==> src/rtl/dct_block_arbiter.sv <==
// dct_block_arbiter
// Purpose: shares one forward-DCT row input between up to four component
// streams (0=Y, 1=Cb, 2=Cr). A block is eight rows. The arbiter grants one
// requester for a whole block, forwards each accepted row one cycle later,
// and flags rows whose sob/eob markers disagree with the internal row count.
//
// Ports:
//   clk, rst_n            rising-edge clock, synchronous active-low reset
//   req_valid/ready[N]    per-requester row handshake
//   req_data[N][8][W]     one 8-sample row per requester
//   req_sob/eob/sof[N]    block start, block end and frame start markers
//   out_valid             forwarded row strobe (no backpressure downstream)
//   out_data[8][W]        forwarded row
//   out_sob/eob/sof       forwarded markers
//   out_comp              index of the requester that owns the forwarded row
//   err                   one-cycle pulse: block framing violation
//
// Handshake: a row transfers on a rising edge where req_valid[i] and
// req_ready[i] are both high. req_ready never depends on req_valid, so a
// requester may hold valid and wait. Only the granted requester sees ready,
// and only in LOCKED; ready is low throughout reset.
module dct_block_arbiter #(
    parameter int W = 8,
    parameter int N = 3
) (
    input  logic                     clk,
    input  logic                     rst_n,
    input  logic [N-1:0]             req_valid,
    input  logic [N-1:0][7:0][W-1:0] req_data,
    input  logic [N-1:0]             req_sob,
    input  logic [N-1:0]             req_eob,
    input  logic [N-1:0]             req_sof,
    output logic [N-1:0]             req_ready,
    output logic                     out_valid,
    output logic [7:0][W-1:0]        out_data,
    output logic                     out_sob,
    output logic                     out_eob,
    output logic                     out_sof,
    output logic [1:0]               out_comp,
    output logic                     err
);

    localparam logic ST_IDLE   = 1'b0;
    localparam logic ST_LOCKED = 1'b1;

    logic       state;
    logic [1:0] grant;
    logic [1:0] last;
    logic [2:0] row_cnt;

    // Row presented by the granted requester.
    logic            sel_valid;
    logic [7:0][W-1:0] sel_data;
    logic            sel_sob;
    logic            sel_eob;
    logic            sel_sof;
    logic            accept;

    always_comb begin
        sel_valid = 1'b0;
        sel_data  = '0;
        sel_sob   = 1'b0;
        sel_eob   = 1'b0;
        sel_sof   = 1'b0;
        req_ready = '0;
        for (int i = 0; i < N; i++) begin
            if (grant == 2'(i)) begin
                sel_valid = req_valid[i];
                sel_data  = req_data[i];
                sel_sob   = req_sob[i];
                sel_eob   = req_eob[i];
                sel_sof   = req_sof[i];
            end
            req_ready[i] = rst_n && (state == ST_LOCKED) && (grant == 2'(i));
        end
    end

    assign accept = (state == ST_LOCKED) && sel_valid;

    // Round-robin search starting one past the last winner. Only requesters
    // presenting a start-of-block row are eligible, so a stream that lost
    // its place (e.g. after reset) cannot be granted mid-block.
    logic       found;
    logic [1:0] winner;
    int         idx;

    always_comb begin
        found  = 1'b0;
        winner = last;
        idx    = 0;
        for (int k = 1; k <= N; k++) begin
            idx = int'(last) + k;
            if (idx >= N) idx = idx - N;
            for (int i = 0; i < N; i++) begin
                if (!found && (i == idx) && req_valid[i] && req_sob[i]) begin
                    found  = 1'b1;
                    winner = 2'(i);
                end
            end
        end
    end

    always_ff @(posedge clk) begin
        if (!rst_n) begin
            state     <= ST_IDLE;
            grant     <= 2'd0;
            last      <= 2'(N - 1);
            row_cnt   <= 3'd0;
            out_valid <= 1'b0;
            out_data  <= '0;
            out_sob   <= 1'b0;
            out_eob   <= 1'b0;
            out_sof   <= 1'b0;
            out_comp  <= 2'd0;
            err       <= 1'b0;
        end else begin
            // Markers are strobes; data and comp hold when nothing is accepted.
            out_valid <= accept;
            out_sob   <= 1'b0;
            out_eob   <= 1'b0;
            out_sof   <= 1'b0;
            err       <= 1'b0;
            if (accept) begin
                out_data <= sel_data;
                out_sob  <= sel_sob;
                out_eob  <= sel_eob;
                out_sof  <= sel_sof;
                out_comp <= grant;
                err      <= (sel_sob != (row_cnt == 3'd0)) ||
                            (sel_eob != (row_cnt == 3'd7));
            end

            case (state)
                ST_IDLE: begin
                    if (found) begin
                        grant   <= winner;
                        last    <= winner;
                        row_cnt <= 3'd0;
                        state   <= ST_LOCKED;
                    end
                end
                default: begin
                    // Block end is decided by the row count alone; a stray
                    // eob only raises err.
                    if (accept) begin
                        row_cnt <= row_cnt + 3'd1;
                        if (row_cnt == 3'd7) state <= ST_IDLE;
                    end
                end
            endcase
        end
    end

endmodule

==> config.mk <==
export PLATFORM = ihp-sg13g2
export DESIGN_NAME = dct_block_arbiter
export DESIGN_NICKNAME = d
export VERILOG_FILES = /design/src/rtl/dct_block_arbiter.sv
export SDC_FILE = /design/constraint.sdc
export NUM_CORES = 1
export LEC_CHECK = 0
export ABC_AREA = 0
export ABC_CLOCK_PERIOD_IN_PS = 1400
export BUFFER_PORTS_ARGS = -buffer_cell sg13g2_buf_2
export CAP_MARGIN = 15
export CORE_ASPECT_RATIO = 1.1
export CORE_MARGIN = 22
export CORE_UTILIZATION = 50
export CTS_CLUSTER_SIZE = 4
export DETAILED_ROUTE_END_ITERATION = 8
export PLACE_DENSITY_LB_ADDON = 0.1
export SLEW_MARGIN = 20
export SYNTH_ARGS = -nofsm -noshare
export SYNTH_HDL_FRONTEND = slang
export SYNTH_SLANG_ARGS = --single-unit
==> constraint.sdc <==
create_clock -name clk -period 1.4 [get_ports clk]
set_input_delay 0.28 -clock clk [delete_from_list [all_inputs] [get_ports clk]]
set_output_delay 0.28 -clock clk [all_outputs]
set_load 0.02 [all_outputs]
== Yosys cells after proc, flatten, opt, wreduce, memory -nomap -nowiden ==
Cells that the tools add are included.
Word-level totals
  flip-flop bits (word level): 79
  input bits: 206
  output and inout bits: 74
  word-level logic and storage cells: 133
Operators by class
  add/sub/neg operators: 7
  order comparisons: 3
  equality and inequality tests: 12
  muxes and demuxes: 43
  bitwise operators: 1
  reduce and logical (&&, ||, !) cells: 49
Operator list (number)
  $mux 64: 3
  $eq 2x32->1 const A: 3
  $eq 3x32->1 const A: 3
  $logic_not 32->1: 3
  $mux 32: 3
  $logic_and 1x1->1: 31
  $mux 1: 25
  $mux 2: 9
  $sub 3x2->4 const B: 3
  $ge 3x2->1 const B: 3
  $mux 3: 3
  $logic_not 1->1: 8
  $add 2x2->3 const B: 2
  $reduce_and 2->1: 3
  $add 2x1->3 const B: 1
  $add 3x1->3 const B: 1
  $eq 3x3->1 const B: 1
  $logic_not 3->1: 1
  $eq 2x1->1 const B: 1
  $eq 2x2->1 const B: 1
  $logic_not 2->1: 1
  $ne 1x1->1: 2
  $ne 2x1->1 const B: 1
  $reduce_bool 2->1: 1
  2 further kinds: 2

== Longest topological paths before layout ==
Gate-level depths: netlist of run 1.
  depth after elaboration: 49
  gate-level depth with buffers: 8
  gate-level depth less buffers: 4

== Worst setup path before layout of run 1 ==
No wires, ideal clock.
  path type: reg2reg
  start point: register grant[0]
  end point: register out_data[0] (netlist bit)
  arrival: 0.998 ns
  data required time: 1.269 ns
  setup slack: 0.271 ns
  stages on the path, launching flop included: 9
  clock period less this slack: 1.129 ns
  cell sequence: dfrbpq_1 buf_16 mux2_2 mux2_2 buf_8 buf_16 buf_8 a21oi_1 nor3_2
On the way
  longest elaborated chain between the ends: 5
Ends and longest elaborated chain
  from (decl): line 47  | logic [1:0] grant;
  from (signal assigned): line 136  | grant <= winner;
  $logic_not 2->1: line 67  | if (grant == 2'(i)) begin
  $mux 1 (3 in a row): line 67
  $logic_and 1x1->1: line 78  | assign accept = (state == ST_LOCKED) && sel_valid;
  to (signal assigned): line 124  | out_data <= sel_data;
  to (decl): line 35  | output logic [7:0][W-1:0] out_data,
Parallel ways exist; a longest one is shown, timed or not.
A chain may end at the register's enable or synchronous reset.

== Worst setup path in the final report of run 1 ==
  start point: register grant[0]
  end point: output port req_ready[0]
On the way
  longest elaborated chain between the ends: 2
Ends and longest elaborated chain
  $logic_not 2->1: line 74  | req_ready[i] = rst_n && (state == ST_LOCKED) && (grant == 2'(i));
  $logic_and 1x1->1: line 74
  to (decl): line 33  | output logic [N-1:0] req_ready,
No other way between the ends.

==> qor.yml, run 1 <==
timing.hold.ws_ns: 0.196
insertedDiodeCount: 0
crit_type: "reg2out"
crit_path_frequent_cell: "buf_2"
outcome: "finished with violations"
slowest_delay_ns: 0.22
max_freq_mhz: 753
min_from: "rst_n"
syn-cell-area_mm2: 0.00988
grt_pass1_vias: 5629
synth_common_cells: "78 x dfrbpq_1, 71 x a21oi_1, 69 x a22oi_1, 68 x mux2_1, 65 x and3_1"
num_vias: 5528
clk_pin_slew_ns: 0.03
hold_viol: 0
start_util_pct: 51.4
total_power_mw: 7.05
postSynthAreaPerCell_um2: 17.9
core_area_mm2: 0.0192
wl_per_cell_um: 28.7
yosysSeqAreaShare_pct: 38.7
synth_top_area_cell: "dfrbpq_1"
drv_fanout: 1
violations: "fanout limit"
required_ns: 1.12
crit_path_start: "grant[0]"
drc_errors: 0
rows: 38
r2r-start: "grant[0]"
portBuffers: 279
drive_gt1_share_pct: 39.5
p_per_area_mw_per_mm2: 512
synth_xor_area_share_pct: 0
dp_hpwl_mm: 23.7
gp_congestion: 0.628
setup_viol_count_final: 0
syn_inst: 553
die_h_um: 191
cts_tree: "built"
critPathTopFamily: "buffers and inverters"
cp.buffers_inverters: 3
rsz0062_at_grt: "false"
ys.flop_type: "dfrbpq_1"
synth_top_area_share_pct: 38.7
cts.sinks: 78
path_cells: "buf_2, buf_2, nor3_1, buf_2"
tightest_slew_ns: 0.326
die_w_um: 178
wirelength_mm: 27.9
drt_iter0_drc: 380
insertion_delay_ns: 0.29
fin_nets: 1178
crit_path_start_kind: "flop"
antenna_found_initial: 0
cts_buffers: 17
ys_seq_elements: 78
cp.arrival_ns: 1.05
die-area_mm2: 0.0341
grt_max_degree: 17
endpoint_kind: "primary output"
p_leak_nw: 436
finClkSkew_ns: 0.00421
dp.cells: 953
pin_count: 280
ys_warn_count: 1
drtPass1Iterations: 4
period_needed_ns: 1.33
ant_nets: 0
synth.area.mux_share_pct: 12.9
critPathSlowestCell: "dfrbpq_2"
grt_pass1_wl_mm: 40.9
post-route-period-util_pct: 94.9
hp-class: "in2reg"
relSlewSlack_pct: 87.0
path_max_fanout: 8
final_cells: 972
synth_compound_area_share_pct: 16.0
maxCapViolCount: 0
area_growth_pct: 39.4
yosys.area_share.simple_pct: 22.2
cts_max_level: 4
slew_viol_final: 0
grtUsageTotal_pct: 10.8
cts_max_path_buffers: 2
viasPerCell: 5.69
root_buffer: "buf_8"
tap_cells: 0
yosysUniqueCellTypes: 30
synth_comb_area_leader: "simple AND/OR/NAND/NOR gates"
grt_overflow: 0
synth.most_common_cell: "dfrbpq_1"
synthTopCellsByArea: "dfrbpq_1 39%, mux2_1 12%, and3_1 8.4%, nor3_2 8.3%, a22oi_1 7.6%"
setup_tns_ns: 0
peakVddDrop_v: 0.0102
state kept, by name, summed over array words and instances (netlist names):
register and flops:
out_sob 1, out_eob 1, grant 2, out_comp 2, state 1, out_valid 1
out_sof 1, err 1, row_cnt 3, out_data 64, last 1
what timing repair did:
action | in CTS | in global routing
endpoints found under the setup margin | 3 | 6
hold buffers | 0 | 0
setup buffers | 0 | 0
cloned | 0 | 0
resized for setup | 3 | 2
layout by cell type, fill, tap and decap left out:
cell type  count
a21o_1         3
a21oi_1       71
a221oi_1       5
a22oi_1       69
and2_1         9
and3_1        65
and4_1         1
buf_1         78
buf_16        16
buf_2        300
buf_4          2
buf_8         10
dfrbpq_1      76
dfrbpq_2       2
inv_1          6
inv_2          2
mux2_1        68
mux2_2         2
nand2_1        8
nand2b_1       3
nand3_1        3
nand3b_1       4
nor2_1         6
nor2b_1        4
nor3_1        18
nor3_2        50
nor4_1         2
o21ai_1        9
or3_1          1
or4_1          1
tiehi         78
where the power goes:
part	switching [mW]	internal, mW	total (mW)
Sequential	0.0632	3.24	3.30
Clock	0.720	1.71	2.43
Combinational	0.683	0.637	1.32
Total	1.47	5.59	7.05
per-layer routing:
layer / routed length (um) / track usage [%] / part of all wire [%]
Metal2: 16100 / 30.0 / 58
Metal3: 11000 / 14.9 / 39
Metal4: 759 / 0 / 2.7
Metal5: 0 / 0 / 0
metrics by stage:
stage | area (um^2) | utilization (%) | setup WS [ns]
floorplan | 10400 | - | 0.271
global placement | 13000 | 67.5 | 0.125
detailed placement | 13000 | 67.6 | 0.0670
CTS | 13800 | 71.6 | 0.0279
global route | 13800 | 71.6 | 0.0192
finish | 13800 | 71.6 | 0.0718
cell families (layout without fill, tap and decap cells):
group | after synthesis | count (layout)
DFF | 78 | 78
and+or+nand+nor | 175 | 175
other | 1 | 78
muxes | 70 | 70
buffers and inverters | 72 | 414
AOI/OAI and AO/OA | 157 | 157
layout make-up:
class,count,area (um^2)
Tie cell,78,566
Clock inverter,2,10.9
Inverter,6,36.3
Sequential cell,78,3820
Timing Repair Buffer,389,3530
Multi-Input combinational cell,402,5050
Fill cell,947,5460
Clock buffer,17,749
worst paths after layout:
path	endpoint	slack [ns]	cells past startpoint
hold reg to reg	out_data[51]	0.29	2
hold / removal	last[1]	0.20	2
setup / recovery	req_ready[0]	0.07	4
setup reg to reg	out_data[21]	0.13	6
Note: power is estimated with default switching activity, not from simulation.
==> inputs of run 2 (changes only) <==
- CTS_BUF_LIST: not set -> sg13g2_buf_8
==> qor.yml, run 2 (synthesis results as in run 1) <==
wl_per_cell_um: 28.5
fin_nets: 1178
pre_cts_ws_ns: 0.0670
seqCellArea_mm2: 0.00382
setup_viol_count_final: 0
min_from: "rst_n"
grt_pass1_wl_mm: 40.4
rsz0062_at_grt: "true"
required_ns: 1.12
final_cells: 972
hold_viol: 0
crit_path_start_kind: "flop"
area_growth_pct: 35.8
dp.cells: 953
ant_nets: 0
endpoint: "req_ready[0]"
cts.sinks: 78
cp.buffers_inverters: 3
final_cell_mix: "299 x buf_2, 79 x buf_1, 78 x dfrbpq_1, 78 x tiehi, 71 x a21oi_1"
die_w_um: 178
relSlewSlack_pct: 87.8
cts_tree: "built"
timing.hold.ws_ns: 0.257
cp.arrival_ns: 1.07
cts_max_path_buffers: 2
grt_max_degree: 17
p_per_area_mw_per_mm2: 453
setup_tns_ns: 0
crit_path_frequent_cell: "buf_2"
fin_area_mm2: 0.0134
die-area_mm2: 0.0341
critPathSlowestCell: "dfrbpq_1"
final_core_util_pct: 69.8
top_regs: "out_data x64, row_cnt x3"
path_max_fanout: 8
tightest_slew_ns: 0.306
slowest_delay_ns: 0.25
portBuffers: 279
grt_overflow: 0
die_h_um: 191
endpoint_kind: "primary output"
cts_setup_buffers: 0
wirelength_mm: 27.7
gp_congestion: 0.628
total_power_mw: 6.08
r2r-start: "grant[0]"
critPathTopFamily: "buffers and inverters"
pin_count: 280
r2r-end: "out_data[24]"
r2r_slack_ns: 0.05
maxCapViolCount: 0
drc_errors: 0
post_cts_resized: 1
violations: "fanout limit"
cts_buffers: 17
p_leak_nw: 444
final_common_cell: "buf_2"
crit_type: "reg2out"
drive_gt1_share_pct: 39.2
peakVddDrop_v: 0.00892
slew_viol_final: 0
drv_fanout: 1
multi_input_area_mm2: 0.00505
metal2_length_mm: 16.0
period_needed_ns: 1.35
ff2ff_path_depth: 7
fillCellCount: 987
cts_max_level: 4
grt_pass1_vias: 5585
path_depth: 4
crit_path_start: "grant[0]"
insertedDiodeCount: 0
grtUsageTotal_pct: 10.7
largest_reg_flops: 64
post-route-period-util_pct: 96.5
place_area_mm2: 0.0130
regMostFlops: "out_data"
path_cells: "buf_1, buf_2, nor3_1, buf_2"
route.metal4.wl_um: 725
drt_iter0_drc: 333
max_freq_mhz: 740
cts_hold_buf: 0
final.setup.worst_slack_ns: 0.0486
viasPerCell: 5.59
hp-class: "in2reg"
tap_cells: 0
dp_hpwl_mm: 23.7
antenna_found_initial: 0
insertion_delay_ns: 0.23
metal3_length_mm: 10.9
finClkSkew_ns: 0.00422
rows: 38
clk_pin_slew_ns: 0.03
num_vias: 5434
outcome: "finished with violations"
start_util_pct: 51.4
drtPass1Iterations: 4
root_buffer: "buf_8"
core_area_mm2: 0.0192
==> run 2: changes by cell type in the layout (fill, tap and decap cells not counted) <==
cell	delta
buf_8	+16
dfrbpq_2	-2
dfrbpq_1	+2
buf_2	-1
buf_1	+1
buf_16	-16
==> run 2: how the worst min path moves through the flow <==
stage,end,slack [ns],depth (start not counted)
6_report,last[1],0.26,2
5_1_grt,last[1],0.25,2
4_1_cts,last[1],0.25,2
3_5_place_dp,out_data[56],0.28,2
3_3_place_gp,out_data[49],0.28,2
2_1_floorplan,last[1],0.32,2
==> run 2: routing by layer <==
layer | up-vias | GRT usage (%) | part of all wire (%)
Metal2 | 2412 | 29.7 | 58
Metal1 | 2899 | - | -
Metal3 | 123 | 14.9 | 40
Metal5 | - | 0 | 0
Metal4 | 0 | 0 | 2.6
==> run 2: power by group <==
group | switching (mW) | internal (mW)
clock network | 0.581 | 0.887
logic | 0.679 | 0.636
registers | 0.0622 | 3.24
==> run 2: final cells by class <==
type                    instances  share of cell area [%]
inverters                       6                   0.270
clock inverters                 2                  0.0811
repair buffers                389                    26.3
flip-flops and latches         78                    28.5
tie cells                      78                    4.22
multi-input cells             402                    37.7
clock buffers                  17                    2.99
==> inputs of run 3 (changes only) <==
- CORE_ASPECT_RATIO: 1.1 -> not set
==> qor.yml, run 3 (synthesis results as in run 1) <==
root_buffer: "buf_8"
setup_tns_ns: 0
cts_buffers: 17
ff2ff_path_depth: 8
setup_viol_count_final: 0
wl_per_cell_um: 28.5
crit_path_start: "grant[1]"
outcome: "finished with violations"
peakVddDrop_v: 0.00584
final.setup.worst_slack_ns: 0.0980
max_freq_mhz: 768
area_growth_pct: 36.8
pin_count: 280
p_leak_nw: 466
wirelength_mm: 28.1
total_power_mw: 6.07
maxCapViolCount: 0
fin_area_mm2: 0.0135
rows: 37
crit_type: "reg2out"
drv_fanout: 1
insertion_delay_ns: 0.22
r2r_slack_ns: 0.15
grtUsageTotal_pct: 10.8
path_max_fanout: 8
drt_iter0_drc: 260
top_regs: "out_data x64, row_cnt x3"
die_h_um: 185
grt_max_degree: 17
cp.arrival_ns: 1.02
final_cell_mix: "291 x buf_2, 98 x buf_1, 78 x tiehi, 77 x dfrbpq_1, 71 x a21oi_1"
crit_path_start_kind: "flop"
min_from: "req_sof[2]"
cts.sinks: 78
viasPerCell: 5.65
gp_congestion: 0.640
cts_tree: "built"
start_util_pct: 50.4
insertedDiodeCount: 0
final_common_cell: "buf_2"
tightest_slew_ns: 0.240
required_ns: 1.12
grt_pass1_wl_mm: 41.0
hold_viol: 0
period_needed_ns: 1.30
cts_hold_buf: 0
num_vias: 5564
violations: "fanout limit"
grt_overflow: 0
multi_input_area_mm2: 0.00505
largest_reg_flops: 64
slew_viol_final: 0
post-route-period-util_pct: 93.0
fillCellCount: 995
fin_nets: 1191
rsz0062_at_grt: "false"
p_per_area_mw_per_mm2: 449
whs_endpoint: "out_sof"
holdPathStages: 3
cts_max_path_buffers: 2
hp-class: "in2reg"
seqCellArea_mm2: 0.00382
tap_cells: 0
drive_gt1_share_pct: 38.2
regMostFlops: "out_data"
pre_cts_ws_ns: 0.0630
core_area_mm2: 0.0196
drc_errors: 0
finClkSkew_ns: 0.00325
die_w_um: 185
endpoint_kind: "primary output"
antenna_found_initial: 0
place_area_mm2: 0.0131
clk_pin_slew_ns: 0.03
ant_nets: 0
portBuffers: 279
grt_pass1_vias: 5746
r2r-end: "out_data[26]"
drtPass1Iterations: 4
r2r-start: "grant[0]"
dp_hpwl_mm: 24.2
relSlewSlack_pct: 90.4
cts_setup_buffers: 0
die-area_mm2: 0.0341
cts_max_level: 4
[run 3: changes by cell type in the layout (fill, tap and decap cells not counted)]
cell	change
buf_2	-8
dfrbpq_2	+1
buf_4	+2
dfrbpq_1	-1
buf_1	+19
[run 3: layer usage]
layer / up-vias / track usage [%] / routed length (um)
Metal1: 2925 / - / -
Metal2: 2479 / 28.3 / 15300
Metal3: 160 / 15.8 / 11800
Metal4: 0 / 0.481 / 1010
Metal5: - / 0 / 0
[run 3: worst max path at each step]
stage,depth (start not counted),to
after floorplan,8,out_data[0]
after global placement,8,out_data[28]
after detailed placement,8,out_data[26]
after CTS,5,req_ready[0]
after global routing,5,req_ready[0]
final,4,req_ready[2]
[run 3: final cells by class]
class / count / share of cell area [%]
multi-input combinational: 402 / 37.4
sequential: 78 / 28.3
timing repair buffer: 402 / 26.8
tie: 78 / 4.19
clock buffer: 17 / 2.97
inverter: 6 / 0.269
clock inverter: 2 / 0.0806
[run 3: critical path: stages, from the launching register on]
cell      delay [ns]
dfrbpq_1        0.27
inv_2           0.11
buf_2           0.15
nor3_1          0.13
buf_2           0.13
[run 3: stage by stage]
step	utilization, %	hold WS, ns	cells
finish	68.9	0.272	985
global route	68.9	0.267	985
CTS	68.9	0.257	985
detailed placement	66.8	0.284	966
global placement	66.8	0.281	965
floorplan	-	0.321	630
[run 3: what timing repair did]
action / 4_1_cts / 5_1_grt
endpoints found under the hold margin: 0 / 0
endpoints found under the setup margin: 0 / 6
resized for setup: 0 / 2
[run 3: where the power goes]
part           internal, mW  switching (mW)
logic                 0.631           0.680
clock network         0.886           0.568
registers              3.24          0.0643
total                  4.75            1.31
